### config.mk
export PLATFORM = ihp-sg13g2
export DESIGN_NAME = wb_port_arbiter
export DESIGN_NICKNAME = d
export VERILOG_FILES = /design/src/rtl/wb_port_arbiter.sv
export SDC_FILE = /design/constraint.sdc
export NUM_CORES = 1
export LEC_CHECK = 0
export BUFFER_PORTS_ARGS = -buffer_cell sg13g2_buf_2
export CAP_MARGIN = 20
export CORE_MARGIN = 35
export CORE_UTILIZATION = 45
export CTS_CLUSTER_DIAMETER = 150
export CTS_CLUSTER_SIZE = 8
export DETAILED_ROUTE_END_ITERATION = 10
export GPL_TIMING_DRIVEN = 0
export PLACE_DENSITY = 0.8
export SETUP_SLACK_MARGIN = 0.1
export SYNTH_ARGS = -nofsm -noshare
export SYNTH_HDL_FRONTEND = slang
export SYNTH_SLANG_ARGS = --single-unit
### constraint.sdc
create_clock -name clk -period 4.71 [get_ports clk]
set_input_delay 0.942 -clock clk [delete_from_list [all_inputs] [get_ports clk]]
set_output_delay 0.942 -clock clk [all_outputs]
set_load 0.05 [all_outputs]
### src/rtl/wb_port_arbiter.sv
// Register-file write-port arbiter.
// Merges two pipe results and a queued long-latency (LU) result onto two
// registered write ports. Pipe results always win. The LU result waits in a
// 2-entry FIFO until a port is free, or is dropped when a younger pipe write
// targets the same register.
module wb_port_arbiter #(
  parameter int STARVE_LIMIT = 3,
  parameter int LU_DEPTH     = 2
) (
  input  logic        clk,
  input  logic        rst_n,
  input  logic        p0_valid_i,
  input  logic [4:0]  p0_rd_i,
  input  logic [63:0] p0_value_i,
  input  logic        p1_valid_i,
  input  logic [4:0]  p1_rd_i,
  input  logic [63:0] p1_value_i,
  input  logic        lu_valid_i,
  input  logic [4:0]  lu_rd_i,
  input  logic [63:0] lu_value_i,
  output logic        lu_ready_o,
  output logic        wp0_en_o,
  output logic [4:0]  wp0_addr_o,
  output logic [63:0] wp0_data_o,
  output logic        wp1_en_o,
  output logic [4:0]  wp1_addr_o,
  output logic [63:0] wp1_data_o,
  output logic        stall_o
);

  localparam int SW = $clog2(STARVE_LIMIT + 1);

  // LU queue: entry 0 is always the head.
  logic [1:0]    count_reg;
  logic [4:0]    q_rd_reg  [2];
  logic [63:0]   q_val_reg [2];
  logic [SW-1:0] starve_reg;

  logic          p0_eff, p1_eff;
  logic          head_valid, head_kill, pop, push;
  logic          en0_next, en1_next;
  logic [4:0]    addr0_next, addr1_next;
  logic [63:0]   data0_next, data1_next;
  logic [1:0]    count_next;
  logic [SW-1:0] starve_next;

  // The queue only accepts while it has room; a pop in the same cycle does not help.
  assign lu_ready_o = (count_reg < 2'(LU_DEPTH));
  assign stall_o    = (starve_reg == SW'(STARVE_LIMIT));
  assign push       = lu_valid_i && lu_ready_o;

  assign p1_eff     = p1_valid_i && (p1_rd_i != 5'd0);
  assign p0_eff     = p0_valid_i && (p0_rd_i != 5'd0) && !(p1_eff && (p1_rd_i == p0_rd_i));
  assign head_valid = (count_reg != 2'd0);
  // A head aimed at r0, or overwritten by a younger pipe write, is simply discarded.
  assign head_kill  = head_valid &&
                      ((q_rd_reg[0] == 5'd0) ||
                       (p0_eff && (q_rd_reg[0] == p0_rd_i)) ||
                       (p1_eff && (q_rd_reg[0] == p1_rd_i)));

  // Port assignment: pipe results fill lowest ports first, head takes what is left.
  always_comb begin
    en0_next   = 1'b0;
    addr0_next = wp0_addr_o;
    data0_next = wp0_data_o;
    en1_next   = 1'b0;
    addr1_next = wp1_addr_o;
    data1_next = wp1_data_o;
    pop        = 1'b0;
    if (p0_eff) begin
      en0_next   = 1'b1;
      addr0_next = p0_rd_i;
      data0_next = p0_value_i;
    end
    if (p1_eff) begin
      if (p0_eff) begin
        en1_next   = 1'b1;
        addr1_next = p1_rd_i;
        data1_next = p1_value_i;
      end else begin
        en0_next   = 1'b1;
        addr0_next = p1_rd_i;
        data0_next = p1_value_i;
      end
    end
    if (head_kill) begin
      pop = 1'b1;
    end else if (head_valid) begin
      if (!en0_next) begin
        en0_next   = 1'b1;
        addr0_next = q_rd_reg[0];
        data0_next = q_val_reg[0];
        pop        = 1'b1;
      end else if (!en1_next) begin
        en1_next   = 1'b1;
        addr1_next = q_rd_reg[0];
        data1_next = q_val_reg[0];
        pop        = 1'b1;
      end
    end
  end

  // Occupancy and starvation bookkeeping.
  always_comb begin
    count_next = count_reg;
    if (push && !pop)      count_next = count_reg + 2'd1;
    else if (pop && !push) count_next = count_reg - 2'd1;
    starve_next = starve_reg;
    if (!head_valid || pop)                     starve_next = '0;
    else if (starve_reg != SW'(STARVE_LIMIT))   starve_next = starve_reg + SW'(1);
  end

  // Control and output registers, cleared asynchronously.
  always_ff @(posedge clk or negedge rst_n) begin
    if (!rst_n) begin
      count_reg  <= 2'd0;
      starve_reg <= '0;
      wp0_en_o   <= 1'b0;
      wp0_addr_o <= 5'd0;
      wp0_data_o <= 64'd0;
      wp1_en_o   <= 1'b0;
      wp1_addr_o <= 5'd0;
      wp1_data_o <= 64'd0;
    end else begin
      count_reg  <= count_next;
      starve_reg <= starve_next;
      wp0_en_o   <= en0_next;
      wp0_addr_o <= addr0_next;
      wp0_data_o <= data0_next;
      wp1_en_o   <= en1_next;
      wp1_addr_o <= addr1_next;
      wp1_data_o <= data1_next;
    end
  end

  // Queue storage: shift on pop, new entry lands behind the surviving entries.
  always_ff @(posedge clk) begin
    if (pop) begin
      q_rd_reg[0]  <= q_rd_reg[1];
      q_val_reg[0] <= q_val_reg[1];
    end
    if (push) begin
      if ((count_reg == 2'd0) || ((count_reg == 2'd1) && pop)) begin
        q_rd_reg[0]  <= lu_rd_i;
        q_val_reg[0] <= lu_value_i;
      end else begin
        q_rd_reg[1]  <= lu_rd_i;
        q_val_reg[1] <= lu_value_i;
      end
    end
  end

endmodule

== Word level (Yosys, flattened, before mapping) ==
Memories as Yosys holds them, arrays and structs flattened.
Cells that the tools add are included.
W data, S select, Z words.

* Muxes and demuxes: 57
* $add $sub $neg: 3
* Reduce and logical (&&, ||, !) cells: 28
* Bitwise gates (word level): 2
* Eq/ne operators: 6
* $lt $le $gt $ge: 1

{| class="wikitable"
|+ Operators by type and width
! cell !! count
|-
| $mux W64 || 14
|-
| $mux W5 || 14
|-
| $reduce_or A64 Y1 || 1
|-
| $mux W1 || 25
|-
| $eq A5 B5 Y1 || 3
|-
| $logic_and A1 B1 Y1 || 11
|-
| $reduce_bool A5 Y1 || 2
|-
| $mux W2 || 4
|-
| $reduce_bool A2 Y1 || 3
|-
| $logic_not A5 Y1 || 1
|-
| $reduce_or A5 Y1 || 1
|-
| $add A2 B1 Y2 const B || 2
|-
| $logic_not A1 Y1 || 4
|-
| $logic_or A1 B1 Y1 || 4
|-
| $eq A2 B1 Y1 const B || 1
|-
| $eq A2 B2 Y1 const B || 1
|-
| $logic_not A2 Y1 || 1
|-
| $lt A2 B2 Y1 const B || 1
|-
| $ne A2 B2 Y1 const B || 1
|-
| $or A1 B1 Y1 || 2
|-
| $sub A2 B1 Y2 const B || 1
|}

* Memories: 2
* Input bits: 212
* Memory bits (writable): 138
* Flip-flop bits (word level): 144

{| class="wikitable"
|+ Memories
! memory !! words !! bits a word !! read ports !! clocked after Yosys merged registers in !! write ports !! line !! RTL
|-
| q_val_reg || 2 || 64 || 2 || 0 || 1 || 36 || <nowiki>logic [63:0] q_val_reg [2];</nowiki>
|-
| q_rd_reg || 2 || 5 || 2 || 0 || 1 || 35 || <nowiki>logic [4:0] q_rd_reg [2];</nowiki>
|}

== Longest topological paths before layout ==
Gate-level depths: netlist of run 1.

* Word-level depth: 18
* Gate-level depth with buffers: 11

== Least setup slack after synthesis of run 1 ==
No wires, ideal clock.

* Path type: input port to flip-flop
* From: in p1_rd_i[2]
* To: mem q_rd_reg[1][0] (netlist: q_rd_reg[0][5])
* Buffers on the path: 5
* Stages: 11
* Library setup time: 122 ps
* Arrival time: 2,285 ps
* Path slack: 2,303 ps
* Data required time: 4,588 ps
* Path through: buf_8 -> nor4_2 -> a221oi_1 -> a21o_1 -> buf_8 -> nor4_2 -> and2_1 -> buf_8 -> buf_16 -> buf_8 -> mux2_1

* Longest elaborated chain between the ends: 18
* Elaborated cells between the ends (all ways): 36

{| class="wikitable"
|+ RTL lines
! what !! line !! RTL
|-
| from (decl) || 16 || <nowiki>input logic [4:0] p1_rd_i,</nowiki>
|-
| $reduce_bool A5 Y1 || 52 || <nowiki>assign p1_eff = p1_valid_i && (p1_rd_i != 5'd0);</nowiki>
|-
| $logic_and A1 B1 Y1 || 52 ||
|-
| $logic_and A1 B1 Y1 || 53 || <nowiki>assign p0_eff = p0_valid_i && (p0_rd_i != 5'd0) && !(p1_eff && (p1_rd_i == p0_rd_i));</nowiki>
|-
| $logic_not A1 Y1 || 53 ||
|-
| $logic_and A1 B1 Y1 || 53 ||
|-
| $mux W1 || 70, 76 ||
|-
| $mux W1, on equally long branches || 75, 76 ||
|-
| $mux W1, on equally long branches || 94, 75 ||
|-
| [2 not listed] || -- ||
|-
| $mux W1 (*) || 86 || <nowiki>if (head_kill) begin</nowiki>
|-
| $logic_and A1 B1 Y1 || 143 || <nowiki>if ((count_reg == 2'd0) || ((count_reg == 2'd1) && pop)) begin</nowiki>
|-
| $logic_or A1 B1 Y1 || 143 ||
|-
| $mux W1 || 143 ||
|-
| $mux W1 || 142 || <nowiki>if (push) begin</nowiki>
|-
| $mux W1, on equally long branches || 147, 144 ||
|-
| $reduce_or A5 Y1 (no line), or another cell as far along || -- ||
|-
| $mux W5 (no line) or $mux W1 (tied branches) || -- ||
|-
| to (decl) || 35 ||
|}

Mark *: on every way between the ends. The rest lies on a longest branch, timed or not.

== Final worst setup path of run 1 ==
* From: in p1_rd_i[4]
* To: mem q_val_reg[1][57] (netlist: q_val_reg[0][121])

* Longest elaborated chain between the ends: 18
* Elaborated cells between the ends (all ways): 36

{| class="wikitable"
|+ RTL lines
! what !! line
|-
| $reduce_bool A5 Y1 || 52
|-
| $logic_and A1 B1 Y1 || 52
|-
| $logic_and A1 B1 Y1 || 53
|-
| $logic_not A1 Y1 || 53
|-
| $logic_and A1 B1 Y1 || 53
|-
| $mux W1 || 70, 76
|-
| $mux W1, on equally long branches || 75, 76
|-
| $mux W1, on equally long branches || 94, 75
|-
| [2 not listed] || --
|-
| $mux W1 (*) || 86
|-
| $logic_and A1 B1 Y1 || 143
|-
| $logic_or A1 B1 Y1 || 143
|-
| $mux W1 || 143
|-
| $mux W1 || 142
|-
| $mux W1, on equally long branches || 148, 145
|-
| $reduce_or A64 Y1 (no line), or another cell as far along || --
|-
| $mux W64 (no line) or $mux W1 (tied branches) || --
|-
| to (decl) || 36
|}

Marked as above.

==> results of run 1 <==
-- power groups by stage --
stage          clock network (W)  registers (W)  logic (W)
2_1_floorplan                  0        0.00563    0.00146
3_3_place_gp                   0        0.00504    0.00302
3_5_place_dp                   0        0.00507    0.00317
4_1_cts                  0.00214        0.00505    0.00319
5_1_grt                  0.00222        0.00513    0.00339
6_report                 0.00214        0.00505    0.00318
-- layout by cell type, fill, tap and decap left out, drive strengths merged --
cell type  count
nand2        115
a21o          14
and2          17
nor3           3
or4            2
nand2b         1
nor2          10
nor2b          2
inv           74
dfrbpq       282
nand4          1
o21ai         18
nor4           4
a21oi         62
nand3        114
xnor2          5
tiehi        138
mux2         239
a22oi        117
xor2           8
a221oi         8
buf          606
or2            4
-- how the worst min path moves through the flow --
stage                          endpoint  slack (ps)  depth (start not counted)
after floorplan           starve_reg[0]         250                          1
after global placement    starve_reg[0]         260                          1
after detailed placement  starve_reg[0]         270                          1
after CTS                 starve_reg[0]         270                          1
after global routing      starve_reg[0]         290                          1
final                     starve_reg[0]         270                          1
-- kinds of logic (layout without fill, tap and decap cells) --
group | Yosys count | count (layout) | share of synthesized area
AND/OR/NAND/NOR | 273 | 273 | 0.0940
AO/OA/AOI/OAI | 219 | 219 | 0.0939
multiplexers | 239 | 239 | 0.178
buffers and inverters | 175 | 680 | 0.0597
XOR/XNOR | 13 | 13 | 0.00774
flip-flops | 282 | 282 | 0.567
other | 1 | 138 | 0.000298
-- per-layer routing --
layer	GRT usage	up-vias	share of wire
Metal5	0	-	0.0020
Metal4	0.00213	23	0.032
Metal3	0.173	354	0.47
Metal2	0.240	5558	0.50
Metal1	-	5634	-
-- per-stage QoR --
step	area [um2]	instances
after CTS	31400	1844
after global placement	28500	1688
after global routing	31400	1844
after detailed placement	29300	1794
final	31400	1844
after floorplan	25400	1339
-- layout make-up --
cell class,instances,area [um2],share of cell area
Multi-Input combinational cell,744,9110,0.290
Clock buffer,50,2070,0.0660
Tie cell,138,1000,0.0319
Sequential cell,282,13800,0.440
Inverter,74,405,0.0129
Timing Repair Buffer,455,3940,0.125
Buffer,101,1050,0.0335
==> reports/metrics.cfg, run 1 <==
[pwr]
pwr-share-comb = 0.307
irDropWorstVdd_uv = 6090
power_w = 0.0104
powerDensity_mw_per_mm2 = 331
switching_share = 0.293
switchingPower_w = 0.00304
leakage_nw = 1570
p_clk_frac = 0.206
p_int_w = 0.00734
p_seq_frac = 0.487

[clock_network]
clock_sinks = 282
cts_root_buffer = buf_8
insertion_delay_ps = 310
cts_tree = done
cts.repair.resized = 0
holdBufCountCts = 0
cts_setup_buffers = 0
htree_num_levels = 3
numCtsBuffers = 45
path_clk_slew_ps = 20
clock_path_buffers = 3

[setup_path]
cp_num_cells = 14
crit_path_start = p1_rd_i[4]
ff2ff_setup_slack_ps = 2070
critPathTopFamily = buffers and inverters
crit_path_end_kind = register
r2r-start = q_rd_reg[0][3]
r2r-end = q_val_reg[0][58]
worst-path-buf-inv = 8
crit_chain = buf_2 > nor4_2 > a221oi_1 > a21o_1 > buf_8 > buf_1 > nor4_2 > and2_1 > buf_8 > buf_16 > buf_1 > buf_8 > buf_1 > mux2_1
worstPathRequired_ps = 4890
critPathKind = input pin to register
crit_slowest_cell = nor4_2
cp-start-kind = input pin
cp_max_fo = 8
rr_worst_depth = 14
cp-endpoint = q_val_reg[0][121]
critPathMaxStageDelay_ps = 260
crit_arrival_ps = 3340

[timing]
finalSetupViolCount = 0
hold_violations = 0
timing.hold.ws_ps = 270
fin_crit_ps = 3150
slew_headroom = 0.858
worst_pin_slew_ps = 355
slew_violations = 0
period_share = 0.669
rsz0062_at_grt = no
fmax_mhz = 317
finalSetupTns_ps = 0
fin_ws_ps = 1560
finClkSkew_ps = 14.8
drv_fanout = 0

[finish]
final_nets = 2053
largest_register_ffs = 128
drive_gt1_frac = 0.239
syn_to_final_growth_pct = 28.7
fill_cells = 2663
n_antenna_cell = 0
fin_util = 0.596

[status]
status = complete, no violations

[die]
nWellTaps = 0
die_w_um = 303
num_io_pins = 354
core.rowCount = 60
start_util = 0.463
core_area_mm2 = 0.0527
fp.dieH_um = 303
die_area_mm2 = 0.0917

[detailed_routing]
ant_nets = 0
wl_metal2_mm = 37.2
viasPerCell = 6.27
routed_wl_mm = 74.4
drtIter0Drc = 684
drc = 0
metal4WireLength_mm = 2.35
route.metal3.wl_mm = 34.7
wl_per_cell_um = 40.4
firstDrtPassIters = 5
via_count = 11600

[yosys]
yosysMostFrequentCell = dfrbpq_1
synth_top_area_share = 0.567
synth_seq_cells = 282
synth_ff_type = dfrbpq_1
synth.distinct_cells = 29
synth_area_leaders = dfrbpq_1, mux2_1, a22oi_1, nand3_1, nand2_1
netlist_area_mm2 = 0.0244
netlist_instances = 1202
synth_top_cells_by_count = dfrbpq_1, mux2_1, a22oi_1
ys_seq_area_frac = 0.567
ys_warn_count = 1
yosysTopAreaCell = dfrbpq_1
syn_area_per_cell_um2 = 20.3

[placement]
dp_slack_ps = 1280
port_buffers = 349
routabilityCongestion = 0.620
dp_hpwl_mm = 61.5

[grt]
first_global_vias = 12000
grt_pass1_wl_mm = 104
grtUsageTotal = 0.102
antenna_found_initial = 0
grt_max_degree = 9
grt_overflow = 0

[job]
maxCapViolCount = 0

[worst_hold_path]
worstHoldStart = starve_reg[0]
hold_class = register to register

Power figures use the tool's default switching activity.
==> run 2: changes to the inputs <==
ABC_AREA = 1   (was not set)
PLACE_DENSITY = 0.82   (was 0.8)
clock period = 2.6 ns   (was 4.71 ns; I/O delays follow)
==> reports/metrics.cfg, run 2 <==
[die]
core_area_mm2 = 0.0560  ; was 0.0527 mm2
fp.dieH_um = 309  ; was 303 um
core.rowCount = 62  ; was 60
die_area_mm2 = 0.0956  ; was 0.0917 mm2
start_util = 0.459  ; was 0.463
die_w_um = 309  ; was 303 um
nWellTaps = 0  ; unchanged
num_io_pins = 354  ; unchanged

[placement]
dp_hpwl_mm = 71.4  ; was 61.5 mm
dp_cells = 2347  ; was 1794
port_buffers = 349  ; unchanged
dp_slack_ps = -505  ; was 1280 ps
routabilityCongestion = 0.624  ; was 0.620

[pwr]
switchingPower_w = 0.00620  ; was 0.00304 W
irDropWorstVdd_uv = 22700  ; was 6090 uV
power_w = 0.0189  ; was 0.0104 W
p_seq_frac = 0.478  ; was 0.487
switching_share = 0.328  ; was 0.293
powerDensity_mw_per_mm2 = 573  ; was 331 mW/mm2
pwr-share-comb = 0.316  ; was 0.307
p_clk_frac = 0.206  ; about the same
p_int_w = 0.0127  ; was 0.00734 W
leakage_nw = 1650  ; was 1570 nW

[yosys]
synth_top_area_share = 0.537  ; was 0.567
ys_seq_area_frac = 0.537  ; was 0.567
synth.distinct_cells = 27  ; was 29
synth_compound_area_frac = 0.0376  ; was 0.0939
synth_ff_type = dfrbpq_1  ; unchanged
synthSimpleGateAreaFrac = 0.326  ; was 0.0940
syn_area_per_cell_um2 = 15.0  ; was 20.3 um2
yosysTopAreaCell = dfrbpq_1  ; unchanged
synth_comb_area_leader = simple AND/OR/NAND/NOR gates  ; was multiplexers
ys_warn_count = 1  ; unchanged
synth_mux_area_frac = 0  ; was 0.178
synth_area_leaders = dfrbpq_1, nand2_1, nand3_1, inv_1, nand4_1  ; was dfrbpq_1, mux2_1, a22oi_1, nand3_1, nand2_1
synth_seq_cells = 282  ; unchanged
synth_top_cells_by_count = nand2_1, nand3_1, dfrbpq_1  ; was dfrbpq_1, mux2_1, a22oi_1
synth-xor-area-share = 0.00846  ; was 0.00774
netlist_instances = 1719  ; was 1202
netlist_area_mm2 = 0.0257  ; was 0.0244 mm2
yosysMostFrequentCell = nand2_1  ; was dfrbpq_1

[grt]
antenna_found_initial = 0  ; unchanged
grt_overflow = 0  ; unchanged
grtUsageTotal = 0.114  ; was 0.102
grt_max_degree = 9  ; unchanged
grt_pass1_wl_mm = 120  ; was 104 mm
first_global_vias = 14400  ; was 12000

[finish]
fin_util = 0.589  ; was 0.596
final_cell_mix = nand2_1, buf_2, nand3_1, dfrbpq_1, buf_1  ; was buf_2, dfrbpq_1, mux2_1, buf_1, tiehi
final_nets = 2606  ; was 2053
fill_cells = 2978  ; was 2663
n_antenna_cell = 0  ; unchanged
largest_register_ffs = 128  ; unchanged
layout_commonest_cell = nand2_1  ; was buf_2
syn_to_final_growth_pct = 28.3  ; was 28.7%
drive_gt1_frac = 0.207  ; was 0.239
stdcell_count = 2397  ; was 1844

[detailed_routing]
ant_nets = 0  ; unchanged
viasPerCell = 6.09  ; was 6.27
metal4WireLength_mm = 5.25  ; was 2.35 mm
wl_per_cell_um = 36.1  ; was 40.4 um
drtIter0Drc = 1244  ; was 684
firstDrtPassIters = 5  ; unchanged
routed.top_layer = Metal5  ; unchanged
route.metal3.wl_mm = 38.4  ; was 34.7 mm
routed_wl_mm = 86.6  ; was 74.4 mm
wl_metal2_mm = 42.7  ; was 37.2 mm
drc = 0  ; unchanged
via_count = 14600  ; was 11600

[timing]
worst_pin_slew_ps = 396  ; was 355 ps
slew_headroom = 0.842  ; was 0.858
finalSetupViolCount = 0  ; unchanged
slew_violations = 0  ; unchanged
fmax_mhz = 426
period_share = 0.904
finalSetupTns_ps = 0  ; unchanged
drv_fanout = 0  ; unchanged
fin_crit_ps = 2350
finClkSkew_ps = 7.48  ; was 14.8 ps
fin_ws_ps = 250  ; was 1560 ps
rsz0062_at_grt = no  ; unchanged
hold_violations = 0  ; unchanged

[status]
status = complete, no violations  ; unchanged

[clock_network]
path_clk_slew_ps = 30  ; was 20 ps
clock_sinks = 282  ; unchanged
cts_setup_buffers = 0  ; unchanged
cts_tree = done  ; unchanged
holdBufCountCts = 0  ; unchanged
clock_path_buffers = 3  ; unchanged
htree_num_levels = 3  ; unchanged
cts_root_buffer = buf_8  ; unchanged
numCtsBuffers = 45  ; unchanged
insertion_delay_ps = 310  ; about the same

[setup_path]
crit_arrival_ps = 2520  ; was 3340 ps
worstPathRequired_ps = 2770  ; was 4890 ps
cp-start-kind = input pin  ; unchanged
ff2ff_setup_slack_ps = 330  ; was 2070 ps
critPathKind = input pin to register  ; unchanged
cp_max_fo = 8  ; unchanged
crit_path_end_kind = register  ; unchanged

[job]
maxCapViolCount = 0  ; unchanged

[worst_hold_path]
hold_class = register to register  ; unchanged

==> run 2: cell count changes in the layout (fill, tap and decap cells not counted), moves of 67 or more <==
cell and delta:
nand3_1 +199, inv_1 +76, nand4_1 +67, nand2_1 +449, a22oi_1 -96, mux2_1 -239
==> run 2: worst paths after layout <==
check	start	depth (start not counted)	end
setup reg to reg	q_rd_reg[0][0]	16	q_val_reg[0][90]
max in group asynchronous	rst_n	6	wp0_data_o[9]
min in group asynchronous	rst_n	3	wp1_data_o[57]
hold reg to reg	starve_reg[0]	1	starve_reg[0]
hold / removal	starve_reg[0]	1	starve_reg[0]
setup / recovery	p1_rd_i[0]	18	q_val_reg[0][90]
==> run 2: cells by family after synthesis <==
logic type	Yosys count
AOI/OAI and AO/OA	102
xor gates and xnor gates	15
buffers and inverters	287
DFF	282
other	1
and+or+nand+nor	1032
==> run 2: repair_timing <==
item	4_1_cts	5_1_grt
hold endpoints to repair	0	0
resized for setup	3	6
endpoints found under the setup margin	76	85
==> run 2: cell type report <==
class                   instances  area, um2  share of cell area
plain buffers                 133       1490              0.0451
tie cells                     138       1000              0.0303
multi-input cells            1149       9580               0.290
repair buffers                491       4210               0.128
inverters                     154        855              0.0259
flip-flops and latches        282      13800               0.418
clock buffers                  50       2070              0.0627
==> run 2: routing by layer <==
metal / vias to the layer above / GRT usage
Metal1: 7025 / -
Metal2: 6887 / 0.280
Metal3: 668 / 0.182
Metal4: 26 / 0.00445
Metal5: - / 0.000180
==> run 2: power by group through the flow <==
stage	Clock (W)	Sequential, W	Combinational [W]
after floorplan	0	0.0100	0.00245
after global placement	0	0.00901	0.00549
after detailed placement	0	0.00906	0.00592
after CTS	0.00388	0.00903	0.00595
after global routing	0.00403	0.00915	0.00644
final	0.00389	0.00905	0.00597
==> run 2: stage by stage <==
step                instance area (um2)  hold WS (ps)
detailed placement                30900           281
floorplan                         26700           264
global route                      33000           300
CTS                               33000           290
global placement                  29900           275
finish                            33000           286
==> run 2: worst max-delay path: stages <==
cell and delay (ps):
buf_2 80, inv_1 100, nand3_1 120, nand2_2 80, nor2_1 50, nand2_1 50, nand3_1 180, nand4_1 110
buf_4 120, buf_2 190, nand2b_1 130, buf_8 100, buf_16 70, buf_4 170, buf_8 110, buf_1 180
nand2_1 100, o21ai_1 50
